$ cat src/rtl/voxel_pkg.sv
// Shared constants and types for the 32x32x32 voxel grid.
// Linear addresses are laid out as {iz, iy, ix}.
package voxel_pkg;

  localparam int COORD_W  = 5;
  localparam int GRID_DIM = 2 ** COORD_W;
  localparam int ADDR_W   = 3 * COORD_W;

  typedef struct packed {
    logic [COORD_W-1:0] z;
    logic [COORD_W-1:0] y;
    logic [COORD_W-1:0] x;
  } voxel_coord_t;

  typedef enum logic {
    IDLE = 1'b0,
    RUN  = 1'b1
  } walker_state_t;

endpackage

$ cat src/rtl/voxel_addr_decode.sv
// Combinational linear-address to (x, y, z) coordinate split.
// Pure bit-slicing, so it adds no logic depth beyond wiring.
module voxel_addr_decode
  import voxel_pkg::*;
(
  input  logic [ADDR_W-1:0] addr,
  output voxel_coord_t      coord
);

  assign coord.x = addr[COORD_W-1:0];
  assign coord.y = addr[2*COORD_W-1:COORD_W];
  assign coord.z = addr[3*COORD_W-1:2*COORD_W];

endmodule

$ cat src/rtl/voxel_addr_walker.sv
// Walks consecutive linear voxel addresses (with wrap) for a commanded count
// and streams each address with its decoded coordinates.
module voxel_addr_walker
  import voxel_pkg::*;
#(
  parameter int CNT_W = 16
) (
  input  logic                 clk,
  input  logic                 rst_n,
  input  logic                 cmd_valid,
  output logic                 cmd_ready,
  input  logic [ADDR_W-1:0]    cmd_start_addr,
  input  logic [CNT_W-1:0]     cmd_count,
  input  logic                 abort,
  output logic                 out_valid,
  input  logic                 out_ready,
  output logic [ADDR_W-1:0]    out_addr,
  output logic [COORD_W-1:0]   out_ix,
  output logic [COORD_W-1:0]   out_iy,
  output logic [COORD_W-1:0]   out_iz,
  output logic                 out_last,
  output logic                 busy,
  output logic                 done,
  output walker_state_t        dbg_state
);

  // Handshake: a command moves on cmd_valid & cmd_ready, a beat moves on
  // out_valid & out_ready. A producer holds its payload stable until it moves.

  walker_state_t       state_q, state_d;
  logic [ADDR_W-1:0]   addr_q, addr_d;
  logic [CNT_W-1:0]    rem_q, rem_d;
  logic                done_q, done_d;
  logic                last_beat;
  logic                xfer;
  voxel_coord_t        coord;

  assign last_beat = (state_q == RUN) && (rem_q == CNT_W'(1));
  assign xfer      = (state_q == RUN) && out_ready;

  always_comb begin
    state_d = state_q;
    addr_d  = addr_q;
    rem_d   = rem_q;
    done_d  = 1'b0;
    case (state_q)
      IDLE: begin
        if (cmd_valid) begin
          if (cmd_count != '0) begin
            addr_d  = cmd_start_addr;
            rem_d   = cmd_count;
            state_d = RUN;
          end else begin
            done_d = 1'b1;
          end
        end
      end
      RUN: begin
        if (xfer) begin
          addr_d = addr_q + ADDR_W'(1);
          rem_d  = rem_q - CNT_W'(1);
          if (last_beat) begin
            state_d = IDLE;
            done_d  = !abort;
          end
        end
        // A cancelled sweep never reports completion.
        if (abort) begin
          state_d = IDLE;
        end
      end
      default: state_d = IDLE;
    endcase
  end

  always_ff @(posedge clk or negedge rst_n) begin
    if (!rst_n) begin
      state_q <= IDLE;
      addr_q  <= '0;
      rem_q   <= '0;
      done_q  <= 1'b0;
    end else begin
      state_q <= state_d;
      addr_q  <= addr_d;
      rem_q   <= rem_d;
      done_q  <= done_d;
    end
  end

  voxel_addr_decode u_decode (
    .addr  (addr_q),
    .coord (coord)
  );

  assign cmd_ready = (state_q == IDLE);
  assign busy      = (state_q == RUN);
  assign out_valid = (state_q == RUN);
  assign out_addr  = addr_q;
  assign out_ix    = coord.x;
  assign out_iy    = coord.y;
  assign out_iz    = coord.z;
  assign out_last  = last_beat;
  assign done      = done_q;
  assign dbg_state = state_q;

endmodule

$ cat config.mk
export PLATFORM = ihp-sg13g2
export DESIGN_NAME = voxel_addr_walker
export DESIGN_NICKNAME = d
export VERILOG_FILES = /design/src/rtl/voxel_pkg.sv /design/src/rtl/voxel_addr_decode.sv /design/src/rtl/voxel_addr_walker.sv
export SDC_FILE = /design/constraint.sdc
export NUM_CORES = 1
export LEC_CHECK = 0
export BUFFER_PORTS_ARGS = -buffer_cell sg13g2_buf_4
export CAP_MARGIN = 20
export CORE_MARGIN = 20
export CORE_UTILIZATION = 50
export CTS_BUF_LIST = sg13g2_buf_16
export CTS_CLUSTER_DIAMETER = 50
export CTS_CLUSTER_SIZE = 8
export DETAILED_ROUTE_END_ITERATION = 16
export GPL_TIMING_DRIVEN = 0
export HOLD_SLACK_MARGIN = 0.05
export PLACE_DENSITY = 0.78
export SKIP_CTS_REPAIR_TIMING = 1
export SLEW_MARGIN = 20
export SYNTH_ARGS = -nofsm -noshare
export SYNTH_HDL_FRONTEND = slang
export SYNTH_SLANG_ARGS = --single-unit
$ cat constraint.sdc
create_clock -name clk -period 1.12 [get_ports clk]
set_input_delay 0.112 -clock clk [delete_from_list [all_inputs] [get_ports clk]]
set_output_delay 0.112 -clock clk [all_outputs]
set_load 0.02 [all_outputs]
## Word-level counts from Yosys, hierarchy flattened

Cells that the tools add are included.

- Bits in registers: 33
- Input port bits: 36

- Add/sub/neg operators: 2
- Equal/unequal tests: 4
- Multiplexer cells: 19
- Bitwise gates (word level): 1
- Reduce and logical (&&, ||, !) cells: 5

Operators with widths:

| kind | count |
|---|---|
| $mux 16 | 3 |
| $mux 15 | 3 |
| $pmux 16 s2 | 1 |
| $pmux 15 s2 | 1 |
| $eq 16x1->1 const B | 1 |
| $reduce_bool 16->1 | 1 |
| $sub 16x1->16 const B | 1 |
| $add 15x1->15 const B | 1 |
| $mux 1 | 9 |
| $ne 2x1->1 const B | 2 |
| $pmux 1 s2 | 2 |
| $reduce_and 3->1 | 1 |
| $logic_and 1x1->1 | 2 |
| $ne 2x2->1 const B | 1 |
| $logic_not 1->1 | 1 |
| $not 1->1 | 1 |

## Longest topological paths before layout

Gate-level depths: netlist of the first run.

- Depth after elaboration: 6
- Mapped depth: 6
- Gate-level depth less buffers: 4

## Modules after synthesis

A second synthesis of the first run with hierarchy kept.

- Cells, all modules: 274
- Area total of the unflattened synthesis: 3,898.6 sq um

By module, submodules not included:

| module | instances | cells each | area each (sq um) | seq. area each (sq um) |
|---|---|---|---|---|
| voxel_addr_walker | 1 | 259 | 3,789.7 | 1,616.6 |
| voxel_addr_decode | 1 | 15 | 108.9 | 0.0 |

## Worst setup path before layout of the first run

Ideal clock, no wire load.

- Kind: register to register
- Start: register addr_q[0] (netlist: out_addr[0])
- End: register addr_q[13] (netlist: out_addr[13])
- Arrival time: 0.988 ns
- Setup slack: -0.007 ns
- Stages on the path, launching flop included: 5
- Clock period less this slack: 1.127 ns
- Cell sequence: dfrbpq_1 nand4_1 nor4_1 mux2_1 a221oi_1

- Longest elaborated chain between the ends: 3

Ends and longest elaborated chain:

| item | RTL line | source |
|---|---|---|
| start: declaration | voxel_addr_walker.sv:31 | `logic [ADDR_W-1:0] addr_q, addr_d;` |
| start signal: assignment | voxel_addr_walker.sv:84 | `addr_q <= addr_d;` |
| $add 15x1->15 | voxel_addr_walker.sv:60 | `addr_d = addr_q + ADDR_W'(1);` |
| $mux 15 | voxel_addr_walker.sv:59 | `if (xfer) begin` |
| $pmux 15 s2 | voxel_addr_walker.sv:46 | `case (state_q)` |

Every way passes these cells. The select of a mux whose other input is x is not followed.
A chain may end at the register's enable or synchronous reset.

## Worst setup path after layout of the first run

- Start: register addr_q[1] (netlist: out_addr[1])
- End: register addr_q[9] (netlist: out_addr[9])

Same word-level chain as after synthesis.

==> results of run 1 <==
routing by layer:
metal	GRT usage, %	vias to the layer above	share of wire (%)
Metal1	-	1575	-
Metal2	27.4	1669	48
Metal3	14.3	342	39
Metal4	0.343	15	12
Metal5	0.112	-	0.85
worst register-to-register path, stage by stage (launching register included):
cell      delay [ns]
dfrbpq_2        0.21
nand4_1         0.13
buf_2           0.13
buf_8           0.09
buf_16          0.07
buf_1           0.07
nor3_2          0.13
mux2_1          0.21
o21ai_1         0.04
flip-flops by register name, summed over array words and instances (netlist names):
name      flops
done          1
rem_q        16
busy          1
out_addr     15
kinds of logic (layout without fill, tap and decap cells):
| group | count (synthesis) | in the layout | synth area share [%] |
|---|---|---|---|
| buf+inv | 66 | 230 | 11.5 |
| simple gates | 162 | 162 | 35.4 |
| flops | 33 | 33 | 33.8 |
| mux | 13 | 13 | 4.93 |
| compound gates | 61 | 61 | 14.4 |
area by class of cell:
class                      count  area share, %
multi-input combinational    236           37.4
timing repair buffer         150           26.0
sequential                    33           22.9
buffer                        42           5.73
clock buffer                   9           5.68
inverter                      22           1.67
clock inverter                 7          0.530
worst max path at each step:
stage / startpoint / endpoint / depth (start not counted)
floorplan: out_addr[1] / out_addr[13] / 4
global placement: out_addr[1] / out_addr[14] / 4
detailed placement: busy / out_addr[13] / 7
CTS: busy / rem_q[7] / 7
global route: out_addr[1] / out_addr[11] / 7
finish: out_addr[1] / out_addr[9] / 8
Yosys cell counts (8+ instances only):
| library cell | count | area [um2] |
|---|---|---|
| dfrbpq_1 | 33 | 1620 |
| buf_1 | 27 | 196 |
| o21ai_1 | 25 | 227 |
| nor3_1 | 24 | 218 |
| inv_1 | 22 | 120 |
| nand2_1 | 21 | 152 |
| a221oi_1 | 20 | 290 |
| nand3_1 | 19 | 172 |
| nand4_1 | 14 | 152 |
| nor2_1 | 14 | 102 |
| mux2_1 | 13 | 236 |
| nor4_2 | 9 | 196 |
| and2_1 | 8 | 72.6 |
| buf_4 | 8 | 116 |
| or4_1 | 8 | 116 |
per-stage QoR:
step                area (um2)  TNS (ns)  power (mW)  hold WS [ns]
CTS                       6470     -9.68        6.40         0.153
finish                    7190    -0.781        7.00         0.171
global route              7190     -1.68        7.24         0.164
global placement          5800     -1.53        4.58         0.319
detailed placement        6030     -8.37        4.72         0.325
floorplan                 4780         0        3.71         0.209
report_power, final:
part / internal, mW / switching [mW] / total [mW]
registers: 2.19 / 0.376 / 2.57
logic: 1.36 / 1.41 / 2.77
clock network: 1.18 / 0.469 / 1.65
==> results.tsv, run 1 <==
metric	value	unit
cp_top_family	buffers and inverters	
die_area	0.0190	mm2
cts_tree	built	
peakVddDrop	10100	uV
grt_max_degree	9	
fin_nets	530	
rr_worst_depth	8	
power_density	973	mW/mm2
clockRootBuffer	buf_16	
antenna_cells	0	
grtUsageTotal	10.1	%
worstPathMaxFanout	7	
synth.avg_cell_area	14.3	um2
routed_wl	16500	um
setup.worst_path.start_class	register	
fin_ws	-0.106	ns
layout_commonest_cell	buf_4	
path_class	reg2reg	
hp-start	cmd_start_addr[5]	
clk_pin_slew	0.02	ns
worst_hold_path.num_cells	3	
leakagePower	197	nW
numCtsBuffers	9	
hold_path.class	in2reg	
wl_metal3	6440	um
final.min_clock_period	1.23	ns
fin_crit_sh	109	%
postRouteAntennaNets	0	
reg2reg_to	out_addr[9]	
wl_metal4	1910	um
drt_first_iter_violations	377	
violations	negative setup slack	
r2r_start	out_addr[1]	
cts_sinks	33	
yosysUniqueCellTypes	32	
arrival	1.26	ns
finClkSkew	0.00435	ns
tightest_slew	0.296	ns
fmax	816	MHz
path_buf_inv	4	
drtPass1Iterations	5	
crit_required	1.15	ns
placed_cells	436	
rrSetupSlack	-0.11	ns
dieHeight	138	um
antenna_found_initial	0	
synth_cells	335	
syn-cell-area	0.00478	mm2
via_per_inst	7.22	
maxSlewViolCount	0	
pre_cts_slack	-0.432	ns
worst_path_max_delay_cell	dfrbpq_2	
ios	72	
nFillCells	372	
post-route-drc-count	0	
grt_pass1_wl	21400	um
register_area	0.00165	mm2
start_util	51.9	%
drv_cap	0	
areaGrowthSynthToFinish	50.3	%
port_buffers	70	
synth_seq_area_share	33.8	%
synth-seq-cells	33	
clk_latency	0.16	ns
critPathMaxStageDelay	0.21	ns
htreeDepth	3	
ys_dominant_reg_cell	dfrbpq_1	
multiInputGateArea	0.00269	mm2
drv_fanout	0	
most-common-layout-cells	buf_4 (85), buf_1 (73), inv_1 (29), o21ai_1 (25), nor3_1 (23)	
core	0.00921	mm2
num_vias	3601	
crit_path_end_kind	register	
wl_metal2	7990	um
instances_no_fill	499	
grt_pass1_vias	2939	
slew_headroom	88.2	%
ys_warn_count	1	
setup_viol	14	
grt-ovfl-total	0	
rows	25	
finalHoldViolations	0	
clk_path_buf_depth	2	
drt-wirelength-per-cell	33.0	um
die_width	138	um
status	complete, but fails checks	
min_to	out_addr[5]	
final_util	78.1	%
drive_above_1_share	33.9	%
syn-num-nets	371	
rsz0062_at_grt	true	
crit_path_cell_trace	nand4_1, buf_2, buf_8, buf_16, buf_1, nor3_2, mux2_1, o21ai_1	
taps	0	
hpwl	10900	um
globalplace.congestion	0.541	
Power figures use the tool's default switching activity.
==> run 2: changes to the inputs <==
- ABC_AREA: unset -> 1
- BUFFER_PORTS_ARGS: -buffer_cell sg13g2_buf_4 -> -buffer_cell sg13g2_buf_2
- CORE_UTILIZATION: 50 -> 47
- PLACE_DENSITY: 0.78 -> 0.77
==> run 2 against run 1 <==
Net effect: count of clock-buffer cells in the layout unchanged; cell count fell by 17%; wire length fell by 32%; first-iteration DRC count fell by 54%; clock skew is 0.00099 ns higher; the flow still finishes with violations (negative setup slack); critical path depth increased by 2; utilization is 3.1 points lower; worst setup slack got worse by 0.30 ns; highest routed layer unchanged; sequential share of layout area grew 6.5 points.
==> results.tsv, run 2 <==
metric	value	unit	change
status	complete, but fails checks		
violations	negative setup slack		
finClkSkew	0.00534	ns	+0.000993 ns
via_per_inst	6.13		-15%
ys_dominant_reg_cell	dfrbpq_1		
top_register	rem_q		
ys_top_cells_by_area	dfrbpq_1 (43%), o21ai_1 (8.0%), nand2_1 (8.0%), a21oi_1 (7.3%), inv_1 (5.4%)		
worstPathMaxFanout	4		-3
rsz0062_at_grt	true		
syn-num-nets	313		-16%
crit_path_frequent_cell	nor3_2		
rr_worst_depth	10		+2
slew_headroom	90.4	%	+2.2 points
fin_ws	-0.404	ns	-0.298 ns
drt_first_iter_violations	173		-54%
clk_path_buf_depth	2		unchanged
arrival	1.55	ns	+0.29 ns
hpwl	7610	um	-30%
r2r_start	out_addr[0]		
finalHoldViolations	0		unchanged
critPathCapture	out_addr[13]		
crit_path_end_kind	register		
synth.avg_cell_area	13.5	um2	-5.8%
worst_path_max_delay_cell	dfrbpq_2		
ios	72		unchanged
die_width	129	um	-6.4%
crit_path_cell_trace	nand2_2, nor3_2, nand4_1, buf_2, nor3_2, nand3_1, nor3_2, xor2_1, nor2_1, o21ai_1		
placed_cells	364		-17%
path_depth	10		+2
power.total	5.83	mW	-17%
htreeDepth	3		unchanged
core	0.00738	mm2	-20%
synth_cells	277		-17%
crit_required	1.15	ns	about the same
tightest_slew	0.240	ns	-0.0555 ns
maxSlewViolCount	0		unchanged
setup_viol	26		+12
num_vias	2549		-29%
synth_commonest_cells	nand2_1 (41), inv_1 (37), dfrbpq_1 (33), o21ai_1 (33), a21oi_1 (30)		
dieHeight	129	um	-6.4%
clk_latency	0.16	ns	about the same
syn-cell-area	0.00373	mm2	-22%
postRouteAntennaNets	0		unchanged
setup.worst_path.start_class	register		
rows	22		-12%
grt-ovfl-total	0		unchanged
die_area	0.0167	mm2	-12%
power_density	1050	mW/mm2	+8.1%
antenna_found_initial	0		unchanged
antenna_cells	0		unchanged
rrSetupSlack	-0.40	ns	-0.30 ns
drv_fanout	0		unchanged
fin_nets	447		-16%
post-route-drc-count	0		unchanged
most-common-layout-cells	buf_2 (80), buf_1 (56), inv_1 (41), o21ai_1 (33), nand2_1 (31)		
synth_seq_area_share	43.4	%	+9.6 points
clockRootBuffer	buf_16		
final_util	75.0	%	-3.1 points
leakagePower	163	nW	-17%
instances_no_fill	416		-17%
path_class	reg2reg		
port_buffers	71		+1.4%
hold_path.class	in2reg		
areaGrowthSynthToFinish	48.7	%	
cts_tree	built		
reg2reg_to	out_addr[13]		
drive_above_1_share	35.8	%	+1.9 points
peakVddDrop	14600	uV	+44%
yosysTopAreaCellShare	43.4	%	+9.6 points
taps	0		unchanged
grtUsageTotal	8.15	%	-2.0 points
largest_register_ff_count	16		unchanged
synth_most_common_cell	nand2_1		
clk_pin_slew	0.02	ns	about the same
path_buf_inv	1		-3
cts_sinks	33		unchanged
fin_crit_sh	136	%	+27 points
drv_cap	0		unchanged
grt_pass1_vias	2145		-27%
cp_top_family	simple AND/OR/NAND/NOR gates		
routed_wl	11200	um	-32%
synth-seq-cells	33		unchanged
layout_commonest_cell	buf_2		
drt-wirelength-per-cell	26.9	um	-19%
drtPass1Iterations	4		-1
critPathMaxStageDelay	0.19	ns	-0.02 ns
synth_top_area_cell	dfrbpq_1		
globalplace.congestion	0.508		-6.0%
start_util	50.5	%	-1.5 points
grt_max_degree	9		unchanged
startpoint	out_addr[0]		
ys_warn_count	1		unchanged
final.min_clock_period	1.52	ns	+0.298 ns
yosysUniqueCellTypes	26		-19%
numCtsBuffers	9		unchanged
grt_pass1_wl	14600	um	-32%
fmax	656	MHz	-20%
finalSetupTns	-3.04	ns	-2.26 ns
## run 2: through the flow
stage / setup WS, ns / instance area [um2] / hold WS, ns
finish: -0.404 / 5540 / 0.112
floorplan: -0.261 / 3770 / 0.193
CTS: -0.498 / 4970 / 0.104
global route: -0.504 / 5540 / 0.0922
detailed placement: -0.571 / 4530 / 0.282
global placement: -0.411 / 4410 / 0.265
## run 2: worst min-delay path by stage
stage	from	to	slack (ns)	cells after the start
6_report	abort	done	0.11	2
5_1_grt	abort	done	0.09	2
4_1_cts	abort	done	0.10	2
3_5_place_dp	abort	done	0.28	2
3_3_place_gp	abort	done	0.27	2
2_1_floorplan	abort	done	0.19	1
## run 2: report_power, final
| part | total [mW] | switching [mW] | internal (mW) |
|---|---|---|---|
| Clock | 1.65 | 0.467 | 1.18 |
| Sequential | 2.36 | 0.225 | 2.13 |
| Combinational | 1.82 | 1.04 | 0.774 |
| Total | 5.83 | 1.73 | 4.09 |
## run 2: cells by family (layout without fill, tap and decap cells)
group	count (synthesis)	in the layout	share of synthesized area, %
mux	1	1	0.487
buf+inv	66	205	13.0
compound gates	77	77	19.8
xor+xnor	2	2	0.779
simple gates	98	98	22.5
flops	33	33	43.4
## run 2: per-layer routing
layer / vias to the layer above / wire, um / global-route usage, %
Metal1: 1214 / - / -
Metal2: 1175 / 5910 / 20.7
Metal3: 156 / 4600 / 12.8
Metal4: 4 / 626 / 0
Metal5: - / 33 / 0
## run 2: area by class of cell
cell class | count | area (um2)
inverter | 37 | 221
timing repair buffer | 124 | 1160
fill | 328 | 1840
clock buffer | 9 | 408
sequential | 33 | 1630
multi-input combinational | 178 | 1780
clock inverter | 7 | 38.1
buffer | 28 | 299
==> run 3: changes to the inputs <==
- PLACE_DENSITY: 0.77 -> 0.88
==> run 3 against run 2 <==
Net effect: the flow still finishes with violations (negative setup slack); global-route usage grew 0.42 points; register-to-register slack worse by 0.07 ns; die area unchanged; non-clock buffer count up 6; critical path type unchanged; sequential share of layout area shrank 0.95 points; largest cell class unchanged.
==> results.tsv, run 3 (same netlist as run 2, synthesis figures left out) <==
metric	value	unit	change
status	complete, but fails checks		
violations	negative setup slack		
worst_hold_path.num_cells	2		unchanged
drv_cap	0		unchanged
ios	72		unchanged
min_to	done		
globalplace.congestion	0.538		+5.9%
grt-ovfl-total	0		unchanged
hp-start	abort		
drive_above_1_share	36.7	%	+0.91 points
postRouteAntennaNets	0		unchanged
grt_pass1_vias	2265		+5.6%
port_buffers	71		unchanged
setup.worst_path.start_class	register		
drtPass1Iterations	4		unchanged
peakVddDrop	16900	uV	+15%
nFillCells	286		-13%
instances_no_fill	422		+1.4%
r2r_start	out_addr[0]		
fin_crit_sh	143	%	+6.4 points
finClkSkew	0.00535	ns	+0.00000727 ns
worstPathMaxFanout	4		unchanged
areaGrowthSynthToFinish	53.7	%	
core	0.00738	mm2	unchanged
antenna_found_initial	0		unchanged
placed_cells	364		unchanged
crit_required	1.15	ns	about the same
grt_pass1_wl	15100	um	+3.3%
setup_viol	33		+27%
rows	22		unchanged
routed_wl	13200	um	+18%
numCtsBuffers	9		unchanged
crit_path_end_kind	register		
finalSetupTns	-4.62	ns	-1.57 ns
clk_latency	0.16	ns	about the same
post-route-drc-count	0		unchanged
htreeDepth	3		unchanged
power_density	1050	mW/mm2	about the same
rsz0062_at_grt	true		
fmax	626	MHz	-4.5%
drt_first_iter_violations	236		+36%
clockRootBuffer	buf_16		
largest_register_ff_count	16		unchanged
maxSlewViolCount	0		unchanged
drv_fanout	0		unchanged
die_area	0.0167	mm2	unchanged
via_per_inst	6.57		+7.2%
fin_ws	-0.477	ns	-0.0722 ns
path_class	reg2reg		
final_util	77.5	%	+2.5 points
arrival	1.63	ns	+0.08 ns
leakagePower	164	nW	+0.29%
grtUsageTotal	8.58	%	+0.42 points
hold_ws	0.113	ns	+0.000984 ns
cts_sinks	33		unchanged
drt-wirelength-per-cell	31.3	um	+17%
reg2reg_to	out_addr[13]		
fin_nets	453		+1.3%
wl_metal3	5180	um	+13%
rrSetupSlack	-0.48	ns	-0.07 ns
taps	0		unchanged
most-common-layout-cells	buf_2 (75), buf_1 (63), inv_1 (39), o21ai_1 (33), nand2_1 (30)		
dieHeight	129	um	unchanged
slew_headroom	90.3	%	-0.10 points
hold_path.class	in2reg		
clk_path_buf_depth	2		unchanged
tightest_slew	0.243	ns	+0.00262 ns
layout_commonest_cell	buf_2		
finalHoldViolations	0		unchanged
hpwl	7780	um	+2.1%
cts_tree	built		
start_util	50.5	%	unchanged
die_width	129	um	unchanged
final.min_clock_period	1.60	ns	+0.0722 ns
num_vias	2771		+8.7%
rr_worst_depth	10		unchanged
top_register	rem_q		
clk_pin_slew	0.02	ns	about the same
antenna_cells	0		unchanged
wl_metal4	1880	um	+200%
grt_max_degree	9		unchanged
wl_metal2	6130	um	+3.7%
-- run 3: through the flow --
step / area [um2] / power, mW / setup WS [ns]
after detailed placement: 4530 / 3.90 / -0.605
after CTS: 4970 / 5.55 / -0.538
after floorplan: 3770 / 3.25 / -0.261
after global placement: 4410 / 3.80 / -0.419
after global routing: 5730 / 6.23 / -0.595
final: 5730 / 6.02 / -0.477
-- run 3: worst max-delay path, cell delays in order (launching register included) --
cell and delay, ns:
dfrbpq_2 0.20, nand2_2 0.09, nor3_2 0.17, nand4_1 0.13, buf_2 0.13, nor3_2 0.11, nand3_1 0.18, nor3_2 0.17
xor2_1 0.14, nor2_1 0.04, o21ai_1 0.09
-- run 3: final cells by class --
class,count,area (um2),share of cell area (%)
buffer,29,318,5.54
multi-input combinational,178,1800,31.5
timing repair buffer,129,1310,22.8
sequential,33,1630,28.5
inverter,37,218,3.80
clock inverter,7,38.1,0.665
clock buffer,9,408,7.13
-- run 3: metal layers --
| layer | GRT usage (%) | up-vias | part of all wire, % |
|---|---|---|---|
| Metal1 | - | 1218 | - |
| Metal2 | 21.1 | 1272 | 46 |
| Metal3 | 13.6 | 272 | 39 |
| Metal4 | 0.573 | 9 | 14 |
| Metal5 | 0 | - | 0.28 |
-- run 3: how the worst max path moves through the flow --
stage / from / endpoint / depth (start not counted)
final: out_addr[0] / out_addr[13] / 10
after detailed placement: cmd_count[10] / rem_q[12] / 10
after CTS: out_addr[1] / out_addr[13] / 9
after global placement: cmd_count[10] / rem_q[12] / 8
after global routing: out_addr[0] / out_addr[14] / 12
after floorplan: out_addr[1] / out_addr[14] / 11
-- run 3: power breakdown --
group | total (mW) | internal (mW) | switching [mW]
Combinational | 1.98 | 0.827 | 1.16
Clock | 1.64 | 1.18 | 0.453
Sequential | 2.40 | 2.13 | 0.268
Total | 6.02 | 4.14 | 1.88
